--- config.mk ---
export PLATFORM = asap7
export DESIGN_NAME = eim_bus_bridge
export DESIGN_NICKNAME = d
export VERILOG_FILES = /design/src/rtl/eim_pkg.sv /design/src/rtl/eim_sync.sv /design/src/rtl/eim_bus_bridge.sv
export SDC_FILE = /design/constraint.sdc
export NUM_CORES = 1
export LEC_CHECK = 0
export ABC_AREA = 0
export CAP_MARGIN = 20
export CELL_PAD_IN_SITES_DETAIL_PLACEMENT = 1
export CELL_PAD_IN_SITES_GLOBAL_PLACEMENT = 1
export CORE_ASPECT_RATIO = 0.6
export CORE_MARGIN = 1
export CORE_UTILIZATION = 35
export CORNER = TC
export DETAILED_ROUTE_END_ITERATION = 16
export DONT_BUFFER_PORTS = 1
export PLACE_DENSITY_LB_ADDON = 0.05
export SLEW_MARGIN = 10
export SYNTH_ARGS = -nofsm -noshare
export SYNTH_HDL_FRONTEND = slang
export SYNTH_HIERARCHICAL = 1
export SYNTH_MINIMUM_KEEP_SIZE = 0
export SYNTH_SLANG_ARGS = --single-unit
--- constraint.sdc ---
# times in ps, capacitances in fF
create_clock -name clk -period 260 [get_ports clk]
set_input_delay 52 -clock clk [delete_from_list [all_inputs] [get_ports clk]]
set_output_delay 52 -clock clk [all_outputs]
set_load 5 [all_outputs]
--- src/rtl/eim_pkg.sv ---
// Purpose : shared types and constants for the EIM bus bridge.
// Latency : n/a (declarations only).
// Backpr. : n/a.
package eim_pkg;

  typedef enum logic [2:0] {
    IDLE,
    WR_DATA,
    WR_REQ,
    RD_REQ,
    RD_RSP,
    RD_DRIVE
  } eim_state_t;

  // EIM control strobes are active low, so "idle" is a high level.
  localparam logic       EIM_CTRL_IDLE    = 1'b1;
  localparam logic [7:0] ERR_DATA_DEFAULT = 8'hFF;

endpackage

--- src/rtl/eim_sync.sv ---
// Purpose : STAGES-deep flop synchroniser for a WIDTH-bit asynchronous input.
// Latency : STAGES clk cycles from d to q.
// Backpr. : none; free-running.
// Ports   : clk, rst (async active-high), d (raw input), q (synchronised output).
module eim_sync #(
  parameter int                 WIDTH     = 1,
  parameter int                 STAGES    = 2,
  parameter logic [WIDTH-1:0]   RESET_VAL = '0
) (
  input  logic             clk,
  input  logic             rst,
  input  logic [WIDTH-1:0] d,
  output logic [WIDTH-1:0] q
);

  logic [WIDTH-1:0] sync_q [STAGES];
  logic [WIDTH-1:0] sync_d [STAGES];

  always_comb begin
    sync_d[0] = d;
    for (int i = 1; i < STAGES; i++) begin
      sync_d[i] = sync_q[i-1];
    end
  end

  always_ff @(posedge clk or posedge rst) begin
    if (rst) begin
      for (int i = 0; i < STAGES; i++) begin
        sync_q[i] <= RESET_VAL;
      end
    end else begin
      for (int i = 0; i < STAGES; i++) begin
        sync_q[i] <= sync_d[i];
      end
    end
  end

  assign q = sync_q[STAGES-1];

endmodule

--- src/rtl/eim_bus_bridge.sv ---
// Purpose : converts i.MX6 EIM cycles (muxed 8-bit A/D) into single valid/ready
//           requests, stalls CPU reads via eim_wait_n and steers the BBPD tristate.
// Latency : raw pin change -> SYNC_STAGES sync flops -> 1 registered output cycle.
// Backpr. : req_valid/payload held until req_ready; reads hold eim_wait_n low until
//           response or TIMEOUT_CYCLES; a new EIM cycle during a pending write is
//           dropped and flagged on err_overrun.
// Ports   : clk/rst; eim_cs0_n/lba_n/wr_n/oe_n + da_in (raw EIM); da_out/da_t (BBPD);
//           eim_wait_n; req_* (request bus); rsp_* (read response); err_timeout/overrun.
module eim_bus_bridge
  import eim_pkg::*;
#(
  parameter int         SYNC_STAGES    = 2,
  parameter int         TIMEOUT_CYCLES = 64,
  parameter logic [7:0] ERR_DATA       = ERR_DATA_DEFAULT
) (
  input  logic       clk,
  input  logic       rst,
  input  logic       eim_cs0_n,
  input  logic       eim_lba_n,
  input  logic       eim_wr_n,
  input  logic       eim_oe_n,
  input  logic [7:0] da_in,
  output logic [7:0] da_out,
  output logic       da_t,
  output logic       eim_wait_n,
  output logic       req_valid,
  input  logic       req_ready,
  output logic       req_we,
  output logic [7:0] req_addr,
  output logic [7:0] req_wdata,
  input  logic       rsp_valid,
  input  logic [7:0] rsp_rdata,
  output logic       err_timeout,
  output logic       err_overrun
);

  localparam int             CNT_W   = $clog2(TIMEOUT_CYCLES + 1);
  localparam logic [CNT_W-1:0] CNT_MAX = CNT_W'(TIMEOUT_CYCLES);

  // Control bits packed as {cs, lba, wr, oe}.
  logic [3:0] ctrl_s;
  logic [7:0] da_s;
  logic       cs_s, lba_s, wr_s, oe_s;

  eim_sync #(.WIDTH(4), .STAGES(SYNC_STAGES), .RESET_VAL({4{EIM_CTRL_IDLE}})) u_sync_ctrl (
    .clk (clk),
    .rst (rst),
    .d   ({eim_cs0_n, eim_lba_n, eim_wr_n, eim_oe_n}),
    .q   (ctrl_s)
  );

  eim_sync #(.WIDTH(8), .STAGES(SYNC_STAGES), .RESET_VAL(8'h00)) u_sync_data (
    .clk (clk),
    .rst (rst),
    .d   (da_in),
    .q   (da_s)
  );

  assign {cs_s, lba_s, wr_s, oe_s} = ctrl_s;

  logic [3:0] ctrl_prev_q, ctrl_prev_d;
  logic       cs_rise, lba_fall, wr_rise, oe_rise;

  assign ctrl_prev_d = ctrl_s;
  assign cs_rise  = !ctrl_prev_q[3] &&  cs_s;
  assign lba_fall =  ctrl_prev_q[2] && !lba_s;
  assign wr_rise  = !ctrl_prev_q[1] &&  wr_s;
  assign oe_rise  = !ctrl_prev_q[0] &&  oe_s;

  eim_state_t       state_q, state_d;
  logic [7:0]       da_out_q, da_out_d;
  logic             da_t_q, da_t_d;
  logic             eim_wait_n_q, eim_wait_n_d;
  logic             req_valid_q, req_valid_d;
  logic             req_we_q, req_we_d;
  logic [7:0]       req_addr_q, req_addr_d;
  logic [7:0]       req_wdata_q, req_wdata_d;
  logic             err_timeout_q, err_timeout_d;
  logic             err_overrun_q, err_overrun_d;
  logic [CNT_W-1:0] cnt_q, cnt_d;
  // late_q: this read already timed out, so any response is discarded.
  logic             late_q, late_d;

  logic             in_read;
  logic [CNT_W-1:0] cnt_inc;
  logic             to_fire;

  assign in_read = (state_q == RD_REQ) || (state_q == RD_RSP);
  assign cnt_inc = cnt_q + 1'b1;
  // Fires on the cycle the counter steps onto TIMEOUT_CYCLES, once per read.
  assign to_fire = in_read && !late_q && (cnt_q != CNT_MAX) && (cnt_inc == CNT_MAX);

  always_comb begin
    state_d       = state_q;
    da_out_d      = da_out_q;
    da_t_d        = cs_s || oe_s;
    eim_wait_n_d  = eim_wait_n_q;
    req_valid_d   = req_valid_q;
    req_we_d      = req_we_q;
    req_addr_d    = req_addr_q;
    req_wdata_d   = req_wdata_q;
    err_timeout_d = 1'b0;
    err_overrun_d = err_overrun_q;
    cnt_d         = cnt_q;
    late_d        = late_q;

    if (in_read && (cnt_q != CNT_MAX)) begin
      cnt_d = cnt_inc;
    end

    case (state_q)
      IDLE: begin
        if (lba_fall && !cs_s) begin
          req_addr_d = da_s;
          if (wr_s) begin
            state_d      = RD_REQ;
            req_valid_d  = 1'b1;
            req_we_d     = 1'b0;
            eim_wait_n_d = 1'b0;
            cnt_d        = '0;
            late_d       = 1'b0;
          end else begin
            state_d = WR_DATA;
          end
        end
      end
      WR_DATA: begin
        if (cs_rise) begin
          state_d = IDLE;
        end else if (wr_rise) begin
          req_wdata_d = da_s;
          req_valid_d = 1'b1;
          req_we_d    = 1'b1;
          state_d     = WR_REQ;
        end
      end
      WR_REQ: begin
        if (lba_fall) begin
          err_overrun_d = 1'b1;
        end
        if (req_ready) begin
          req_valid_d = 1'b0;
          state_d     = IDLE;
        end
      end
      RD_REQ: begin
        if (to_fire) begin
          da_out_d      = ERR_DATA;
          eim_wait_n_d  = 1'b1;
          err_timeout_d = 1'b1;
          late_d        = 1'b1;
        end
        if (req_ready) begin
          req_valid_d = 1'b0;
          state_d     = (late_q || to_fire) ? RD_DRIVE : RD_RSP;
        end
      end
      RD_RSP: begin
        if (rsp_valid) begin
          da_out_d     = rsp_rdata;
          eim_wait_n_d = 1'b1;
          state_d      = RD_DRIVE;
        end else if (to_fire) begin
          da_out_d      = ERR_DATA;
          eim_wait_n_d  = 1'b1;
          err_timeout_d = 1'b1;
          late_d        = 1'b1;
          state_d       = RD_DRIVE;
        end
      end
      RD_DRIVE: begin
        if (oe_rise || cs_rise) begin
          state_d = IDLE;
        end
      end
      default: state_d = IDLE;
    endcase
  end

  always_ff @(posedge clk or posedge rst) begin
    if (rst) begin
      ctrl_prev_q   <= {4{EIM_CTRL_IDLE}};
      state_q       <= IDLE;
      da_out_q      <= 8'h00;
      da_t_q        <= 1'b1;
      eim_wait_n_q  <= 1'b1;
      req_valid_q   <= 1'b0;
      req_we_q      <= 1'b0;
      req_addr_q    <= 8'h00;
      req_wdata_q   <= 8'h00;
      err_timeout_q <= 1'b0;
      err_overrun_q <= 1'b0;
      cnt_q         <= '0;
      late_q        <= 1'b0;
    end else begin
      ctrl_prev_q   <= ctrl_prev_d;
      state_q       <= state_d;
      da_out_q      <= da_out_d;
      da_t_q        <= da_t_d;
      eim_wait_n_q  <= eim_wait_n_d;
      req_valid_q   <= req_valid_d;
      req_we_q      <= req_we_d;
      req_addr_q    <= req_addr_d;
      req_wdata_q   <= req_wdata_d;
      err_timeout_q <= err_timeout_d;
      err_overrun_q <= err_overrun_d;
      cnt_q         <= cnt_d;
      late_q        <= late_d;
    end
  end

  assign da_out      = da_out_q;
  assign da_t        = da_t_q;
  assign eim_wait_n  = eim_wait_n_q;
  assign req_valid   = req_valid_q;
  assign req_we      = req_we_q;
  assign req_addr    = req_addr_q;
  assign req_wdata   = req_wdata_q;
  assign err_timeout = err_timeout_q;
  assign err_overrun = err_overrun_q;

endmodule

; ---- Yosys cells after proc, flatten, opt, wreduce, memory -nomap -nowiden
; Cells that the tools add are included.
[op_classes]
n_eq_ne = 18
add_sub_neg = 1
muxes = 36
n_reduce_logical = 33
bitwise = 1
[op_table]
columns = operator, n
row1 = $mux 7, 4
row2 = $mux 3, 8
row3 = $pmux 3 s6, 1
row4 = $mux 8, 2
row5 = $pmux 8 s2, 1
row6 = $mux 1, 14
row7 = $ne 2x2->1 const B, 7
row8 = $reduce_and 6->1, 2
row9 = $logic_and 1x1->1, 9
row10 = $pmux 1 s3, 3
row11 = $add 7x1->7 const B, 1
row12 = $eq 7x7->1 const B, 1
row13 = $ne 7x7->1 const B, 1
row14 = $eq 3x2->1 const B, 2
row15 = $eq 3x3->1 const B, 2
row16 = $logic_not 1->1, 6
row17 = $ne 3x3->1 const B, 2
row18 = $reduce_and 3->1, 2
row19 = $reduce_bool 3->1, 2
row20 = $reduce_and 5->1, 1
row21 = $logic_or 1x1->1, 4
row22 = $ne 2x1->1 const B, 2
row23 = $pmux 1 s2, 2
row24 = $reduce_and 2->1, 2
row25 = other kinds (7), 8
[totals]
wordCells = 106
regBits = 69
inputBits = 24
output_inout_bits = 30

; ---- Depth between registers and ports, before layout
[depth]
ltp_word = 9
mapped_depth = 7
mapped_depth_nobuf = 6

; ---- By module
; The synthesis kept the hierarchy.
[modules_own_cells]
columns = module, n_inst, area_each_um2, cells_per_inst, seq_area_each_um2
row1 = eim_bus_bridge, 1, 31.143, 212, 17.059
row2 = eim_sync at u_sync_data, 1, 7.348, 34, 6.065
row3 = eim_sync at u_sync_ctrl, 1, 3.732, 18, 3.033

; ---- Worst setup path after synthesis
; OpenSTA, ideal clock, no wires.
[synth_timing]
kind = register to register
start = register cnt_q[1]
end = register da_out_q[0] (netlist: da_out[0])
path_stages_with_launch = 7
arrival_time_ps = 252.0
period_less_slack_ps = 280.3
slack_ps = -20.3
setup_time_ps = 28.3
n_path_buf = 1
required_ps = 231.7
cell_sequence = DFFASRHQNx1 OR4x1 OR4x1 AO21x1 OA21x2 BUFx6f AOI22x1
[synth_between]
elab_chain_cells = 6
word_cells_on_any_way = 8
classes_between = 1 x add/sub / 2 x eq/ne / 3 x mux / 2 x reduce/logical
[synth_lines]
columns = item, line
row1 = from (decl), eim_bus_bridge.sv:80  ; logic [CNT_W-1:0] cnt_q, cnt_d;
row2 = from (signal assigned), eim_bus_bridge.sv:207  ; cnt_q <= cnt_d;
row3 = $add 7x1->7 or $ne 7x7->1 (tied branches), "eim_bus_bridge.sv:89, eim_bus_bridge.sv:91"
row4 = $eq 7x7->1 or $logic_and 1x1->1 (tied branches), eim_bus_bridge.sv:91  ; assign to_fire = in_read && !late_q && (cnt_q != CNT_MAX) && (cnt_inc == CNT_MAX);
row5 = $logic_and 1x1->1 *, eim_bus_bridge.sv:91
row6 = $mux 8 *, -
row7 = $mux 8, -
row8 = $pmux 8 s2 *, -
row9 = to (signal assigned), eim_bus_bridge.sv:198  ; da_out_q <= da_out_d;
row10 = to (decl), eim_bus_bridge.sv:71  ; logic [7:0] da_out_q, da_out_d;
; Every way passes the cells marked *; elsewhere a longest branch is shown, timed or not.
; A chain may end at the register's enable or synchronous reset.

; ---- Worst setup path in the final report
[layout_timing]
start = register cnt_q[3]
end = register da_out_q[0] (netlist: da_out[0])
; The elaborated chain is that of the path after synthesis.

==> insert_results.sql <==
INSERT INTO impl_metrics (metric_group, metric, value, unit) VALUES
('outcome', 'outcome', 'complete, but fails checks', ''),
('outcome', 'failed_checks', 'setup timing', ''),
('clocking', 'cts-buffers-inserted', '9', ''),
('pwr', 'static-leakage-power', '34.4', 'nW'),
('timing', 'rsz0062_at_grt', 'true', ''),
('timing', 'post-route-period-util', '1.01', ''),
('detailed_routing', 'final_antenna_net_count', '0', ''),
('floorplan', 'io_pins', '54', ''),
('floorplan', 'starting_density_of_the_core', '0.357', ''),
('placed_design', 'detailedPlacementHpwl', '571', 'um'),
('worst_setup_path', 'regToRegSetupSlack', '-3', 'ps'),
('floorplan', 'core', '118', 'um^2'),
('min_path', 'hold_path.startpoint', 'rsp_rdata[4]', ''),
('timing', 'worstMarginPinSlew', '109', 'ps'),
('floorplan', 'die_width', '16.2', 'um'),
('worst_setup_path', 'type_of_element_capturing_the_critical_path', 'flop', ''),
('clocking', 'clkSlewWorstSetupHoldPaths', '25', 'ps'),
('detailed_routing', 'vias_per_cell', '5.70', ''),
('finish', 'insertedDiodeCount', '0', ''),
('grt', 'global_route.overflow_total', '0', ''),
('min_path', 'min_path_cells', '3', ''),
('detailed_routing', 'routed-via-count', '2713', ''),
('finish', 'fin_cells', '476', ''),
('timing', 'finalCriticalPeriod', '263', 'ps'),
('yosys', 'synthCells', '264', ''),
('finish', 'area_growth', '28.6', '%'),
('finish', 'area.sequential', '26.2', 'um^2'),
('worst_setup_path', 'crit_required', '304', 'ps'),
('worst_setup_path', 'worst-endpoint-arrival', '307', 'ps'),
('worst_setup_path', 'critical_path.startpoint', 'cnt_q[3]$_DFF_PP0_', ''),
('yosys', 'avgSynthCellArea', '0.160', 'um^2'),
('timing', 'finalHoldViolations', '0', ''),
('floorplan', 'die_h', '10.5', 'um'),
('worst_setup_path', 'crit-reg2reg-launch', 'cnt_q[3]$_DFF_PP0_', ''),
('timing', 'finalSetupViolCount', '5', ''),
('floorplan', 'design.die.area', '170', 'um^2'),
('yosys', 'sequential_share_of_the_synthesized_area', '0.619', ''),
('pwr', 'cellPowerDensity', '21900', 'mW/mm^2'),
('timing', 'slew_headroom', '0.660', ''),
('yosys', 'synth_top_cell_by_area', 'DFFASRHQNx1_ASAP7_75t_R', ''),
('timing', 'slew_viol_final', '0', ''),
('floorplan', 'rows', '31', ''),
('detailed_routing', 'remaining_drc_errors', '0', ''),
('grt', 'gr-usage-all-layers', '0.0621', ''),
('yosys', 'post_synth_instance_area', '42.2', 'um^2'),
('grt', 'first_global_vias', '2627', ''),
('finish', 'multi_input_comb_area', '11.7', 'um^2'),
('finish', 'finalNetCount', '433', ''),
('finish', 'final_area', '54.3', 'um^2'),
('grt', 'grt_pass1_wl', '1.32', 'mm'),
('clocking', 'clock_tree.htree_level_count', '3', ''),
('grt', 'largest_net_degree_at_the_start_of_global_routing', '22', ''),
('clocking', 'ctsLongestPathBuffers', '2', ''),
('detailed_routing', 'detail_route.wl_per_cell', '1.69', 'um'),
('clocking', 'clk_root_buffer_cell', 'BUFx4_ASAP7_75t_R', ''),
('placed_design', 'place.detailed.instances', '406', ''),
('clocking', 'tritoncts', 'built', ''),
('yosys', 'yosysWarningCount', '34', ''),
('clocking', 'total_clock_sinks', '69', ''),
('pwr', 'ir_worst_vdd', '4.03', 'mV'),
('detailed_routing', 'drtPass1Iterations', '3', ''),
('finish', 'ratio_of_cells_with_drive_above_1_in_the_final_layout', '0.372', ''),
('placed_design', 'gpl.final_weighted_congestion', '0.518', ''),
('yosys', 'ys_types', '28', ''),
('finish', 'fillers', '777', ''),
('worst_setup_path', 'criticalPathCategory', 'flop to flop', ''),
('placed_design', 'buffer_ports.inserted', '0', ''),
('pwr', 'design_power_total', '1.19', 'mW'),
('clocking', 'clock_latency', '63', 'ps'),
('yosys', 'ys_top_cells_by_area', 'DFFASRHQNx1_ASAP7_75t_R, INVx1_ASAP7_75t_R, INVx3_ASAP7_75t_R', ''),
('timing', 'finClkSkew', '3.82', 'ps'),
('min_path', 'hp-class', 'input pin to flop', ''),
('detailed_routing', 'detail_route.iter0.violations', '58', ''),
('yosys', 'synth.top_cell.area_share', '0.619', ''),
('timing', 'setup_ws', '-2.97', 'ps'),
('worst_setup_path', 'critPathMaxFanout', '5', ''),
('flow_run', 'maxCapViolations', '0', ''),
('timing', 'fmax', '3800', 'MHz'),
('detailed_routing', 'detail_route.wirelength', '805', 'um'),
('worst_setup_path', 'worst_r2r_path_depth', '5', ''),
('worst_setup_path', 'nature_of_the_critical_path_startpoint', 'flop', ''),
('yosys', 'postSynthRegisterBits', '69', ''),
('placed_design', 'place_area', '48.3', 'um^2');
[per-stage QoR]
step	TNS (ps)	util	hold slack, ps	setup slack [ps]
final	-10.4	0.458	3.94	-2.97
after global routing	-69.9	0.458	0.111	-8.98
after CTS	-17.7	0.450	0.238	-3.60
after detailed placement	-36.2	0.408	41.7	-4.58
after global placement	-26.6	0.408	41.7	-3.53
after floorplan	-144	-	41.0	-15.6
[state kept, by name (all words and copies together) (netlist names), 4 cells and up]
register / cells
req_addr: 8
u_sync_data/sync_d: 8
req_wdata: 8
cnt_q: 7
ctrl_prev_q: 4
da_out: 8
u_sync_ctrl/sync_d: 4
u_sync_ctrl/q: 4
u_sync_data/q: 8
[cell type report]
class,count,share of cell area
Clock buffer,9,0.0169
Clock inverter,7,0.0172
Inverter,74,0.0741
Multi-Input combinational cell,113,0.215
Sequential cell,69,0.482
Tap cell,62,0.0333
Tie cell,69,0.0556
Timing Repair Buffer,73,0.106
[Yosys cell counts]
library cell             count
AND2x2_ASAP7_75t_R           8
AND3x1_ASAP7_75t_R           9
AND4x1_ASAP7_75t_R           3
AO21x1_ASAP7_75t_R          14
AO22x1_ASAP7_75t_R           1
AO32x1_ASAP7_75t_R           1
AOI21x1_ASAP7_75t_R          4
AOI22x1_ASAP7_75t_R          8
BUFx2_ASAP7_75t_R            5
BUFx6f_ASAP7_75t_R           1
DFFASRHQNx1_ASAP7_75t_R     69
INVx1_ASAP7_75t_R           47
INVx2_ASAP7_75t_R            1
INVx3_ASAP7_75t_R           26
NAND2x1_ASAP7_75t_R         16
NAND3x1_ASAP7_75t_R          1
NOR2x1_ASAP7_75t_R           1
NOR3x1_ASAP7_75t_R           1
OA211x2_ASAP7_75t_R          1
OA21x2_ASAP7_75t_R          18
OAI21x1_ASAP7_75t_R          6
OAI22x1_ASAP7_75t_R          1
OR2x2_ASAP7_75t_R            4
OR3x1_ASAP7_75t_R            8
OR4x1_ASAP7_75t_R            3
OR5x1_ASAP7_75t_R            2
TIEHIx1_ASAP7_75t_R          3
XOR2x2_ASAP7_75t_R           2
[final timing paths]
check | to
hold reg to reg | u_sync_ctrl/q[3]$_DFF_PP1_
min in group asynchronous | u_sync_data/sync_d[6]$_DFF_PP0_
setup reg to reg | da_out[0]$_DFFE_PP0P_
setup / recovery | da_out[0]$_DFFE_PP0P_
hold / removal | da_out[4]$_DFFE_PP0P_
max in group asynchronous | cnt_q[4]$_DFF_PP0_
[placed cells by master, fill, tap and decap left out, types with 2 or more instances in the layout]
master,instances
BUFx3_ASAP7_75t_R,20
OA21x2_ASAP7_75t_R,19
INVx3_ASAP7_75t_R,27
XOR2x2_ASAP7_75t_R,2
AOI21x1_ASAP7_75t_R,4
INVx4_ASAP7_75t_R,2
AO21x1_ASAP7_75t_R,13
BUFx4_ASAP7_75t_R,9
INVx2_ASAP7_75t_R,2
OR4x1_ASAP7_75t_R,3
TIEHIx1_ASAP7_75t_R,69
AND4x1_ASAP7_75t_R,3
INVx6_ASAP7_75t_R,2
AOI22x1_ASAP7_75t_R,8
OR2x2_ASAP7_75t_R,4
DFFASRHQNx1_ASAP7_75t_R,69
BUFx6f_ASAP7_75t_R,2
INVx1_ASAP7_75t_R,46
BUFx2_ASAP7_75t_R,51
AND3x1_ASAP7_75t_R,9
OR5x1_ASAP7_75t_R,2
AND2x2_ASAP7_75t_R,7
OR3x1_ASAP7_75t_R,7
OAI21x1_ASAP7_75t_R,6
NAND2x1_ASAP7_75t_R,15
[timing repair]
item / CTS / global route
setup endpoints to repair: 10 / 22
hold buffers: 41 / 10
gates cloned: 1 / 0
hold endpoints to repair: 57 / 10
setup buffers: 0 / 2
pin swaps: 2 / 5
resized for setup: 0 / 2
[cell families after synthesis]
| kind of cell | Yosys count | synth area share |
|---|---|---|
| buffers and inverters | 80 | 0.107 |
| DFF | 69 | 0.619 |
| and+or+nand+nor | 56 | 0.123 |
| AOI/OAI and AO/OA | 54 | 0.140 |
| other | 3 | 0.00311 |
| xor gates and xnor gates | 2 | 0.00760 |
[power by group]
part | internal [mW] | switching, mW | leakage (nW)
Sequential | 0.413 | 0.0586 | 12.5
Clock | 0.0790 | 0.131 | 1.97
Combinational | 0.212 | 0.294 | 20.0
Total | 0.705 | 0.484 | 34.4
[worst max-delay path, stage by stage (launching register included)]
cell	delay, ps
DFFASRHQNx1_ASAP7_75t_R	64
OR4x1_ASAP7_75t_R	46
OR4x1_ASAP7_75t_R	47
AO21x1_ASAP7_75t_R	33
OA21x2_ASAP7_75t_R	31
AOI22x1_ASAP7_75t_R	19
[metal layers]
layer / wire length [um] / global-route usage / vias up
M7: 0 / 0 / -
M6: 0 / 0 / 0
M5: 34 / 0.0214 / 0
M4: 52 / 0.0286 / 41
M3: 334 / 0.0990 / 91
M2: 383 / 0.161 / 1542
M1: - / - / 1039
No activity file was read; power rests on OpenSTA's default activity.
